## src/rtl/reg_bank_ctx.sv

```systemverilog
// Register bank with two combinational read ports, one write port and a
// context save/restore streaming engine. Optional macro: REG_BANK_BYPASS_EN.
module reg_bank_ctx #(
    parameter int unsigned DW = 16,
    parameter int unsigned AW = 3
) (
    input  logic          clk,
    input  logic          rst_n,
    input  logic          wr_en,
    input  logic [AW-1:0] wr_addr,
    input  logic [DW-1:0] wr_data,
    input  logic [AW-1:0] rd1_addr,
    output logic [DW-1:0] rd1_data,
    input  logic [AW-1:0] rd2_addr,
    output logic [DW-1:0] rd2_data,
    input  logic          sv_start,
    output logic          sv_valid,
    input  logic          sv_ready,
    output logic [AW-1:0] sv_idx,
    output logic [DW-1:0] sv_data,
    input  logic          rs_start,
    input  logic          rs_valid,
    output logic          rs_ready,
    input  logic [DW-1:0] rs_data,
    output logic          busy,
    output logic          ctx_done
);

    localparam int unsigned NREG = 2 ** AW;
    localparam logic [AW-1:0] LastIdx = AW'(NREG - 1);

    typedef enum logic [1:0] {StIdle, StSave, StRestore} state_e;

    state_e        r_state, w_state_nxt;
    logic [AW-1:0] r_cnt, w_cnt_nxt;
    logic          r_done, w_done_nxt;
    logic [DW-1:0] r_regs [NREG];

    logic          w_we;
    logic [AW-1:0] w_waddr;
    logic [DW-1:0] w_wdata;

    always_ff @(posedge clk or negedge rst_n) begin
        if (!rst_n) begin
            r_state <= StIdle;
            r_cnt   <= '0;
            r_done  <= 1'b0;
        end else begin
            r_state <= w_state_nxt;
            r_cnt   <= w_cnt_nxt;
            r_done  <= w_done_nxt;
        end
    end

    always_comb begin
        w_state_nxt = r_state;
        w_cnt_nxt   = r_cnt;
        w_done_nxt  = 1'b0;
        unique case (r_state)
            StIdle: begin
                // Save wins when both requests arrive together.
                if (sv_start) begin
                    w_state_nxt = StSave;
                    w_cnt_nxt   = '0;
                end else if (rs_start) begin
                    w_state_nxt = StRestore;
                    w_cnt_nxt   = '0;
                end
            end
            StSave: begin
                if (sv_ready) begin
                    if (r_cnt == LastIdx) begin
                        w_state_nxt = StIdle;
                        w_cnt_nxt   = '0;
                        w_done_nxt  = 1'b1;
                    end else begin
                        w_cnt_nxt = r_cnt + 1'b1;
                    end
                end
            end
            StRestore: begin
                if (rs_valid) begin
                    if (r_cnt == LastIdx) begin
                        w_state_nxt = StIdle;
                        w_cnt_nxt   = '0;
                        w_done_nxt  = 1'b1;
                    end else begin
                        w_cnt_nxt = r_cnt + 1'b1;
                    end
                end
            end
            default: begin
                w_state_nxt = StIdle;
                w_cnt_nxt   = '0;
            end
        endcase
    end

    // Architectural writes only in IDLE; restore beats own the port otherwise.
    always_comb begin
        w_we    = 1'b0;
        w_waddr = wr_addr;
        w_wdata = wr_data;
        if (r_state == StIdle) begin
            w_we = wr_en;
        end else if (r_state == StRestore) begin
            w_we    = rs_valid;
            w_waddr = r_cnt;
            w_wdata = rs_data;
        end
    end

    always_ff @(posedge clk or negedge rst_n) begin
        if (!rst_n) begin
            for (int i = 0; i < int'(NREG); i++) begin
                r_regs[i] <= '0;
            end
        end else if (w_we) begin
            r_regs[w_waddr] <= w_wdata;
        end
    end

    assign sv_valid = (r_state == StSave);
    assign rs_ready = (r_state == StRestore);
    assign busy     = (r_state != StIdle);
    assign ctx_done = r_done;
    assign sv_idx   = r_cnt;
    assign sv_data  = r_regs[r_cnt];

`ifdef REG_BANK_BYPASS_EN
    logic w_byp_ok;
    assign w_byp_ok = rst_n && wr_en && (r_state == StIdle);
    assign rd1_data = (w_byp_ok && (wr_addr == rd1_addr)) ? wr_data : r_regs[rd1_addr];
    assign rd2_data = (w_byp_ok && (wr_addr == rd2_addr)) ? wr_data : r_regs[rd2_addr];
`else
    assign rd1_data = r_regs[rd1_addr];
    assign rd2_data = r_regs[rd2_addr];
`endif

endmodule

```

## config.mk

```make
export PLATFORM = ihp-sg13g2
export DESIGN_NAME = reg_bank_ctx
export DESIGN_NICKNAME = d
export VERILOG_FILES = /design/src/rtl/reg_bank_ctx.sv
export SDC_FILE = /design/constraint.sdc
export NUM_CORES = 1
export LEC_CHECK = 0
export ABC_AREA = 1
export BUFFER_PORTS_ARGS = -buffer_cell sg13g2_buf_2
export CORE_MARGIN = 20
export CORE_UTILIZATION = 66
export DETAILED_ROUTE_END_ITERATION = 7
export PLACE_DENSITY_LB_ADDON = 0.08
export SYNTH_ARGS = -nofsm -noshare
export SYNTH_HDL_FRONTEND = slang
export SYNTH_SLANG_ARGS = --single-unit
export TNS_END_PERCENT = 5
```

## constraint.sdc

```tcl
create_clock -name clk -period 2.1 [get_ports clk]
set_clock_uncertainty 0.1 [all_clocks]
set_input_delay 0.105 -clock clk [delete_from_list [all_inputs] [get_ports clk]]
set_output_delay 0.105 -clock clk [all_outputs]
set_load 0.01 [all_outputs]
```

Word-level counts from Yosys, hierarchy flattened --
Index checks and enable logic that the tools add are counted.
Cells by class: bitwise operators 4, reduce and logical (&&, ||, !) cells 4, mux-type cells 34, eq/ne operators 6, magnitude comparators 5, add/subtract/negate cells 1
Operators by type and width (number):
- 16-bit binary-select mux with 3-bit select | 3
- 16-bit two-way mux | 9
- 128-bit bitwise mux | 1
- 16-bit demux with 3-bit select | 1
- 3-bit two-way mux | 7
- 4-bit greater-or-equal comparator (second input constant) | 4
- 3-bit NOT with 4-bit output | 4
- 2-bit two-way mux | 5
- 3-bit case mux with 3 select lines | 1
- 2-bit case mux with 3 select lines | 1
- 1-bit two-way mux | 5
- 4-bit by 1-bit < comparator with 1-bit output (second input constant) | 1
- 3-bit by 1-bit adder with 3-bit output (second input constant) | 1
- 3-bit == test (second input constant) | 1
- 3-bit inequality test (second input constant) | 1
- 3-bit AND reduction | 1
- 2-bit by 1-bit == test with 1-bit output (second input constant) | 1
- 2-bit == test (second input constant) | 1
- 2-bit zero test | 1
- 2-bit by 1-bit inequality test with 1-bit output (second input constant) | 1
- 2-bit inequality test (second input constant) | 1
- 1-bit case mux with 2 select lines | 1
- 2-bit nonzero test | 1
- 1-bit logical AND | 1
Word-level totals: logic and storage cells 65, register bits after elaboration 134, output and inout bits 55, bits of input ports 48

Logic depth before layout (Yosys ltp) --
Gate-level depths: netlist of the first run.
word-level depth 9, gate-level depth with buffers 12, mapped depth without buffers 9

Least setup slack after synthesis of the first run --
No wires, ideal clock.
kind register to register, start register r_state[0], end register r_regs[21] in the netlist's numbering, cell stages (with the launch flop) 13, path buffers 5, data required time 1882 ps, arrival 985 ps, library setup time 118 ps, path slack 897 ps, period minus slack after synthesis 1203 ps, cells stage by stage dfrbpq_1 > buf_16 > inv_8 > nand2_2 > buf_8 > nand2_2 > nand2_2 > nor2_2 > buf_8 > buf_8 > buf_8 > nand3_1 > nand2_2
Between the ends: word-level cells in the longest chain between the ends 9, elaborated cells on any way between the ends 15, classes of those cells order compare (2); eq/ne (1); mux (9); bitwise (1); reduce/logical (2)
RTL lines:
- start, declared | RTL line 34 | state_e r_state, w_state_nxt;
- start signal, assigned | RTL line 45 | r_state <= StIdle;
- start signal, assigned | RTL line 49 | r_state <= w_state_nxt;
- 2-bit == test | RTL line 106 | end else if (r_state == StRestore) begin
- 3-bit two-way mux | RTL line 106
- 3-bit two-way mux | RTL line 104 | if (r_state == StIdle) begin
- 3-bit NOT with 4-bit output (implied by the code) | RTL line 119 | r_regs[w_waddr] <= w_wdata;
- 4-bit greater-or-equal comparator (implied by the code) or 4-bit by 1-bit < comparator with 1-bit output (tied branches) | RTL line 119
- 1-bit logical AND (implied by the code) | RTL line 119
- 16-bit two-way mux (implied by the code) | RTL line 119
- 16-bit demux with 3-bit select | RTL line 119
- 128-bit bitwise mux | RTL line 119
- end signal, assigned by index | RTL line 119
- end, declared | RTL line 37 | logic [DW-1:0] r_regs [NREG];
Several ways; a longest one is shown, not always the timed one. A chain may end at the register's enable or synchronous reset.

Final worst setup path of the first run --
start register r_cnt[1] (netlist: sv_idx[1]), end output sv_data[11]
Between the ends: word-level cells in the longest chain between the ends 4
RTL lines:
- start, declared | RTL line 35 | logic [AW-1:0] r_cnt, w_cnt_nxt;
- start signal, assigned | RTL line 50 | r_cnt <= w_cnt_nxt;
- 3-bit NOT with 4-bit output (implied by the code) | RTL line 128 | assign sv_data = r_regs[r_cnt];
- 16-bit binary-select mux with 3-bit select | RTL line 128
- 16-bit two-way mux (implied by the code) (2 in series) | RTL line 128
- end, declared | RTL line 20 | output logic [DW-1:0] sv_data,
No other way between the ends. The select of a mux whose other input is x is not followed.

==> results of run 1 <==
-- cell usage in the layout (no fill, tap or decap), drive strengths merged --
cell type / n
a21o: 7
nor2b: 14
nand3: 127
xor2: 1
dfrbpq: 134
nand3b: 2
a22oi: 3
nand2b: 2
nor3: 23
inv: 119
nand2: 523
nor2: 38
dlygate4sd3: 4
buf: 343
o21ai: 183
a21oi: 166
-- per-stage QoR --
stage | total power (W) | instance area (um2) | util
finish | 0.0137 | 20500 | 0.786
global route | 0.0143 | 20500 | 0.786
CTS | 0.0135 | 20500 | 0.786
detailed placement | 0.0103 | 18900 | 0.724
global placement | 0.0101 | 18900 | 0.724
floorplan | 0.00871 | 18000 | -
-- power breakdown --
| part | switching (W) | internal (W) |
|---|---|---|
| logic | 0.00288 | 0.00161 |
| registers | 0.000858 | 0.00509 |
| clock network | 0.000964 | 0.00226 |
| total | 0.00470 | 0.00896 |
-- registers in the layout, indices dropped and copies added (netlist names) --
name      count
r_regs      128
ctx_done      1
sv_idx        3
r_state       2
-- synthesized netlist by cell type (2+ instances only) --
cell type    n  area share
a21o_1       7      0.0049
nor2_1      29       0.012
nor2b_1     14      0.0071
nor2_2       9      0.0054
buf_1       57       0.023
inv_1      108       0.033
nand2_1    406        0.16
inv_2        3      0.0012
a21oi_1    166       0.084
buf_2       43       0.022
dfrbpq_1   134        0.36
buf_8       24       0.031
nand3b_1     2      0.0014
nand2_2    117       0.071
nor3_1      23       0.012
o21ai_1    183       0.092
buf_4        2      0.0016
nand3_1    127       0.064
a22oi_1      3      0.0018
-- timing repair --
action,4_1_cts,5_1_grt
hold endpoints to repair,6,0
setup buffers,0,0
endpoints found under the setup margin,0,8
resized for setup,0,3
hold buffers,4,0
-- tightest hold or removal path, stage by stage --
cell and delay [ns]:
buf_2 0.06, nand2_1 0.06, nand2_2 0.06, nor2_2 0.09
nand3_1 0.06, nand2_1 0.05
-- metal layers --
layer,up-vias,GRT usage
Metal5,-,0
Metal4,21,0.0137
Metal3,740,0.248
Metal2,5181,0.376
Metal1,5293,-
-- logic make-up (layout without fill, tap and decap cells) --
kind of cell,after synthesis,after routing
AO/OA/AOI/OAI,359,359
buffers and inverters,240,466
AND/OR/NAND/NOR,729,729
XOR/XNOR,1,1
flip-flops,134,134
-- path summary, 6_finish.rpt --
| check | startpoint | endpoint | slack (ns) | cells past startpoint |
|---|---|---|---|---|
| max | sv_idx[1] | sv_data[11] | 0.12 | 8 |
| min | wr_addr[2] | r_regs[85] | 0.05 | 6 |
| max reg2reg | r_state[0] | r_regs[91] | 0.33 | 8 |
| min reg2reg | r_regs[105] | r_regs[105] | 0.19 | 2 |
| max in group asynchronous | rst_n | r_regs[40] | 1.28 | 5 |
| min in group asynchronous | rst_n | r_regs[15] | 0.10 | 2 |
-- layout make-up --
class,count,area (um2)
Multi-Input combinational cell,1089,9370
Fill cell,1191,5590
Clock inverter,6,32.7
Timing Repair Buffer,298,2440
Clock buffer,49,1500
Inverter,113,640
Sequential cell,134,6570
==> flow_metrics.tcl, run 1 <==
set metrics [dict create \
    path_max_fanout 6 \
    crit_required_ns 1.89 \
    drt_wl_total_mm 49.2 \
    cp.buffers_inverters 4 \
    outcome "complete, but fails checks" \
    holdWs_ns 0.0512 \
    clockRootBuffer "buf_8" \
    antenna_cells 0 \
    period_minus_slack_ns 1.98 \
    setup-tns-final_ns 0 \
    drv_cap 0 \
    synth_area_um2 18000 \
    coreArea_um2 26100 \
    fp.dieW_um 205 \
    synthXorXnorAreaFrac 0.000806 \
    violations "fanout limit" \
    cts_buffers 49 \
    crit_chain "inv_2 -> nor2_1 -> buf_1 -> buf_1 -> a21o_1 -> nor3_1 -> nor2_1 -> buf_2" \
    p_leak_nw 487 \
    synth-simple-area-share 0.337 \
    drc 0 \
    muxShareOfSynthArea 0 \
    grt_overflow 0 \
    drv_slew 0 \
    grt_usage 0.156 \
    drv_fanout 1 \
    wl_metal4_mm 4.88 \
    hold_class "input port to register" \
    yosysWarnings 1 \
    drive_gt1_frac 0.181 \
    ios 103 \
    start_kind "register" \
    port-buffer-count 102 \
    dr.max_layer_used "Metal5" \
    gp_congestion 0.623 \
    dpl.hpwl_mm 38.4 \
    clockBufferDepth 3 \
    nets 1733 \
    synth_comb_area_leader "simple AND/OR/NAND/NOR gates" \
    peakVddDrop_v 0.0129 \
    initialDrtViolationCount 975 \
    firstDrtPassIters 5 \
    synth.ff_latch_count 134 \
    fmax_ghz 0.505 \
    max_stage_delay_ns 0.29 \
    route.metal3.wl_mm 22.3 \
    max-slew-margin-rel 0.774 \
    clk_latency_ns 0.37 \
    finalHoldViolCount 0 \
    drt-wirelength-per-cell_um 29.2 \
    final_cells 1689 \
    die_area_um2 42100 \
    fin_ws_ns 0.121 \
    grt_first_pass_wirelength_mm 74.9 \
    antenna_found_initial 0 \
    critPathKind "register to output pin" \
    std_cell_rows 42 \
    synth-compound-area-share 0.182 \
    setup_violations 0 \
    grt_pass1_vias 10500 \
    tightest_slew_ns 0.568 \
    metal2_length_mm 22.0 \
    slowest_stage "dfrbpq_1" \
    htree_num_levels 5 \
    die_y_um 205 \
    area_delta_synth_final_pct 14.1 \
    cts_sinks 134 \
    cts_tree "done" \
    yosysSeqAreaShare 0.364 \
    placed_cells 1630 \
    routed_via_density 6.65 \
    crit_arrival_ns 1.77 \
    path_delay_family "buffers and inverters" \
    power_density_nw_per_um2 665 \
    start_util 0.689 \
    pre_cts_ws_ns 0.403 \
    nWellTaps 0 \
    ys_types 25 \
    synth_nets 1511 \
    period_share 0.942 \
    synth_ff_type "dfrbpq_1" \
    netlist_instances 1463 \
    clk_pin_slew_ns 0.03 \
    ant_nets 0 \
    avgSynthCellArea_um2 12.3 \
    route.vias.total 11200 \
    worst_setup_path_end_kind "output pin" \
    rsz0062_at_grt "no" \
    grt_max_degree 17 \
]
No activity file was read; power rests on OpenSTA's default activity.
==> inputs of run 2 (changes only) <==
ABC_AREA = 0   (was 1)
ABC_CLOCK_PERIOD_IN_PS = 2100   (was unset)
CORE_UTILIZATION = 64   (was 66)
==> run 2 against run 1 <==
The run still ends with fanout limit unresolved. Area after synthesis decreased by 15%. Sequential share of layout area up 5.6 points. Via count fell by 51%. Routed wire length fell by 38%. Critical path depth decreased by 3. Final area decreased by 15%. Flip-flop and latch count unchanged. Critical endpoint is now sv_data[5]. Largest cell class unchanged. Highest routed layer is now Metal4.
==> flow_metrics.tcl, run 2 <==
set metrics [dict create \
    peakVddDrop_v 0.00604 \
    swShare 0.238 \
    crit_required_ns 1.89 \
    critPathKind "register to output pin" \
    routed_via_density 7.55 \
    drive_gt1_frac 0.230 \
    grt_pass1_vias 5925 \
    die_y_um 194 \
    grt_overflow 0 \
    rsz0062_at_grt "no" \
    start_util 0.654 \
    synth_top_cell_area_share 0.431 \
    synth_comb_area_leader "multiplexers" \
    hold_class "input port to register" \
    htree_num_levels 5 \
    synth_nets 598 \
    fmax_ghz 0.506 \
    clk_pin_slew_ns 0.03 \
    drt-wirelength-per-cell_um 42.3 \
    drv_cap 0 \
    antenna_found_initial 0 \
    period_share 0.942 \
    die_area_um2 37800 \
    clockBufferDepth 3 \
    synth.ff_latch_count 134 \
    crit_arrival_ns 1.77 \
    drt_wl_total_mm 30.7 \
    whs_path_depth 4 \
    layout_common_cells "mux2_1, dfrbpq_1, buf_2, mux4_1, buf_1" \
    internal-power_w 0.0100 \
    pwr-share-seq 0.456 \
    nWellTaps 0 \
    final.fill_count 846 \
    firstDrtPassIters 4 \
    reg2reg_slack_ns 0.38 \
    final_cells 726 \
    cts_buffers 49 \
    clk_latency_ns 0.36 \
    max-slew-margin-rel 0.815 \
    coreArea_um2 23300 \
    largest_register_ffs 128 \
    dpl.hpwl_mm 22.3 \
    final_common_cell "mux2_1" \
    ios 103 \
    finalHoldViolCount 0 \
    drc 0 \
    synth_most_common_cell "mux2_1" \
    netlist_instances 550 \
    grt_max_degree 17 \
    port-buffer-count 102 \
    initialDrtViolationCount 287 \
    setup-tns-final_ns 0 \
    clkPwrFrac 0.243 \
    yosys-top-cells-area "dfrbpq_1, mux4_1, mux2_1" \
    drv_fanout 1 \
    power_density_nw_per_um2 753 \
    combPwrFrac 0.301 \
    power_w 0.0132 \
    ys_types 26 \
    synthXorXnorAreaFrac 0 \
    p_leak_nw 528 \
    synth_largest_area_cell "dfrbpq_1" \
    cts_tree "done" \
    ys_top_cells_by_count "mux2_1, dfrbpq_1, mux4_1" \
    postCtsSetupBuffers 0 \
    tightest_slew_ns 0.463 \
    drv_slew 0 \
    reg2reg_from "sv_idx[0]" \
    ant_nets 0 \
    period_minus_slack_ns 1.98 \
    clockRootBuffer "buf_8" \
    synth-compound-area-share 0.0107 \
    placed_cells 664 \
    yosysSeqAreaShare 0.431 \
    cts_sinks 134 \
    utilization 0.750 \
    start_kind "register" \
    std_cell_rows 40 \
    worst_setup_path_end_kind "output pin" \
    synth-simple-area-share 0.0208 \
    avgSynthCellArea_um2 27.7 \
    antenna_cells 0 \
    regMostFlops "r_regs" \
    grt_first_pass_wirelength_mm 46.4 \
    grt_usage 0.111 \
    critPathLaunch "sv_idx[0]" \
    yosysWarnings 1 \
    worstSetupEndpoint "sv_data[5]" \
    violations "fanout limit" \
    gp_congestion 0.567 \
    muxShareOfSynthArea 0.471 \
    r2r_end "r_state[0]" \
    nets 770 \
    reg2regPathDepth 6 \
    synth_ff_type "dfrbpq_1" \
    switchingPower_w 0.00313 \
    area_delta_synth_final_pct 14.5 \
    route.vias.total 5480 \
    synth_area_um2 15200 \
    path_max_fanout 8 \
    fp.dieW_um 194 \
    setup_violations 0 \
    outcome "complete, but fails checks" \
]
[run 2: logic make-up (layout without fill, tap and decap cells)]
group,after synthesis,after routing
compound gates,16,16
mux,290,290
simple gates,36,36
flops,134,134
buf+inv,74,250
[run 2: worst min-delay path by stage]
stage	from	slack, ns	endpoint
floorplan	rst_n	0.10	ctx_done
global placement	sv_start	0.21	r_state[0]
detailed placement	rs_start	0.22	r_state[1]
CTS	rs_valid	0.02	ctx_done
global route	rs_valid	0.04	ctx_done
finish	rs_valid	0.03	ctx_done
[run 2: per-layer routing]
layer | vias up | track usage | wire length (um) | part of all wire
Metal1 | 2696 | - | - | -
Metal2 | 2678 | 0.275 | 16100 | 0.53
Metal4 | 0 | 0 | 730 | 0.024
Metal5 | - | 0 | 0 | 0
Metal3 | 106 | 0.178 | 13900 | 0.45
[run 2: cell type report]
type | count | area [um2] | share of cell area
clock buffer | 49 | 1500 | 0.0861
sequential | 134 | 6560 | 0.376
multi-input combinational | 342 | 7660 | 0.439
timing repair buffer | 188 | 1660 | 0.0952
inverter | 7 | 39.9 | 0.00229
clock inverter | 6 | 32.7 | 0.00187
[run 2: metrics by stage]
stage                     hold WS (ns)  worst slack, ns  cell area, um2
after global routing            0.0428           0.0168           17500
final                           0.0346            0.123           17500
after CTS                       0.0161           0.0677           17500
after detailed placement         0.221            0.510           15800
after global placement           0.208            0.524           15800
after floorplan                  0.102            0.900           15200
[run 2: worst max-delay path: stages, from the launching register on]
cell	delay (ns)
dfrbpq_1	0.21
buf_1	0.24
buf_1	0.42
mux4_1	0.33
mux2_1	0.12
buf_2	0.09
[run 2: repair_timing]
item | 4_1_cts | 5_1_grt
setup endpoints to repair | 0 | 1
gates resized for setup | 0 | 1
hold buffers | 7 | 0
hold endpoints to repair | 8 | 0
[run 2: power groups by stage]
stage / Clock, W / Sequential [W] / Combinational [W]
5_1_grt: 0.00334 / 0.00612 / 0.00420
2_1_floorplan: 0 / 0.00568 / 0.00303
6_report: 0.00320 / 0.00600 / 0.00396
3_3_place_gp: 0 / 0.00593 / 0.00385
3_5_place_dp: 0 / 0.00599 / 0.00391
4_1_cts: 0.00321 / 0.00598 / 0.00398
==> inputs of run 3 (changes only) <==
MAX_ROUTING_LAYER = Metal4   (was unset)
==> run 3 against run 2 <==
The flow still finishes with violations (fanout limit). Global-route usage grew 4.3 points. Clock power is essentially flat. Combinational power is essentially flat. Final cell count is the same. Final area is the same. Non-clock buffer count is the same. Largest power group unchanged. Routed wire length is essentially flat. Worst setup slack lost 0.0078 ns. Count of clock-buffer cells in the layout is the same. Worst hold slack gained 0.0030 ns. Register-to-register slack is essentially flat. Total power is essentially flat.
==> flow_metrics.tcl, run 3 (synthesis gave the netlist of run 2 again) <==
set metrics [dict create \
    layout_common_cells "mux2_1, dfrbpq_1, buf_2, mux4_1, buf_1" \
    tightest_slew_ns 0.469 \
    rsz0062_at_grt "no" \
    setup-tns-final_ns 0 \
    antenna_cells 0 \
    ios 103 \
    route.metal3.wl_mm 13.8 \
    grt_usage 0.154 \
    path_max_fanout 8 \
    critPathLaunch "sv_idx[0]" \
    grt_overflow 0 \
    holdWs_ns 0.0376 \
    clk_pin_slew_ns 0.03 \
    peakVddDrop_v 0.00604 \
    final_cells 726 \
    reg2reg_from "sv_idx[0]" \
    drc 0 \
    max-slew-margin-rel 0.813 \
    start_kind "register" \
    cts_tree "done" \
    p_leak_nw 528 \
    nets 770 \
    coreArea_um2 23300 \
    violations "fanout limit" \
    nWellTaps 0 \
    power_density_nw_per_um2 753 \
    grt_max_degree 17 \
    dpl.hpwl_mm 22.3 \
    critPathKind "register to output pin" \
    clk_latency_ns 0.37 \
    metal2_length_mm 16.3 \
    placed_cells 664 \
    drv_slew 0 \
    fmax_ghz 0.504 \
    cts_buffers 49 \
    firstDrtPassIters 4 \
    die_area_um2 37800 \
    std_cell_rows 40 \
    period_minus_slack_ns 1.99 \
    setup_violations 0 \
    drv_fanout 1 \
    crit_arrival_ns 1.78 \
    antenna_found_initial 0 \
    grt_first_pass_wirelength_mm 46.5 \
    ant_nets 0 \
    initialDrtViolationCount 267 \
    cts_sinks 134 \
    fp.dieW_um 194 \
    drt-wirelength-per-cell_um 42.3 \
    wl_metal4_um 564 \
    largest_register_ffs 128 \
    gp_congestion 0.708 \
    holdCritStartpoint "rs_valid" \
    clockRootBuffer "buf_8" \
    outcome "complete, but fails checks" \
    die_y_um 194 \
    hold_class "input port to register" \
    route.vias.total 5519 \
    grt_pass1_vias 5954 \
    final_common_cell "mux2_1" \
    start_util 0.654 \
    regMostFlops "r_regs" \
    htree_num_levels 5 \
    period_share 0.945 \
    worst_setup_path_end_kind "output pin" \
    routed_via_density 7.60 \
    drv_cap 0 \
    area_delta_synth_final_pct 14.5 \
    drive_gt1_frac 0.230 \
    crit_required_ns 1.89 \
    drt_wl_total_mm 30.7 \
    clockBufferDepth 3 \
    finalHoldViolCount 0 \
    port-buffer-count 102 \
]
==> run 3: report_power, final <==
part / switching [W] / internal, W / total, W
Clock: 0.000938 / 0.00226 / 0.00320
Sequential: 0.000834 / 0.00516 / 0.00600
Combinational: 0.00136 / 0.00260 / 0.00395
==> run 3: routing by layer <==
metal   global-route usage  share of wire
Metal5                   -              0
Metal4            0.000478          0.018
Metal3               0.177           0.45
Metal2               0.276           0.53
==> run 3: metrics by stage <==
step	area, um2	power, W	util	worst slack [ns]
2_1_floorplan	15200	0.00871	-	0.900
3_3_place_gp	15800	0.00978	0.679	0.524
3_5_place_dp	15800	0.00990	0.679	0.510
4_1_cts	17500	0.0132	0.749	0.0677
5_1_grt	17500	0.0137	0.750	0.0163
6_report	17500	0.0132	0.750	0.115
==> run 3: layout make-up <==
class / instances / area [um2]
repair buffers: 188 / 1660
clock inverters: 6 / 32.7
inverters: 7 / 39.9
clock buffers: 49 / 1500
fillers: 846 / 5840
multi-input cells: 342 / 7660
flip-flops and latches: 134 / 6560
==> run 3: critical path: stages, from the launching register on <==
cell and delay [ns]:
dfrbpq_1 0.20, buf_1 0.24, buf_1 0.42, mux4_1 0.34, mux2_1 0.12, buf_2 0.09
==> run 3: timing repair <==
action                                  4_1_cts  5_1_grt
hold buffers                                  7        0
endpoints found under the setup margin        0        1
setup buffers                                 0        0
resized for setup                             0        1
hold endpoints to repair                      8        0
==> run 3: final timing paths <==
path / to / slack (ns) / cells past startpoint
max: sv_data[5] / 0.11 / 5
min: ctx_done / 0.04 / 4
max reg2reg: r_state[0] / 0.38 / 6
min reg2reg: r_regs[51] / 0.24 / 1
max in group asynchronous: r_regs[25] / 0.93 / 5
min in group asynchronous: r_regs[19] / 0.28 / 2
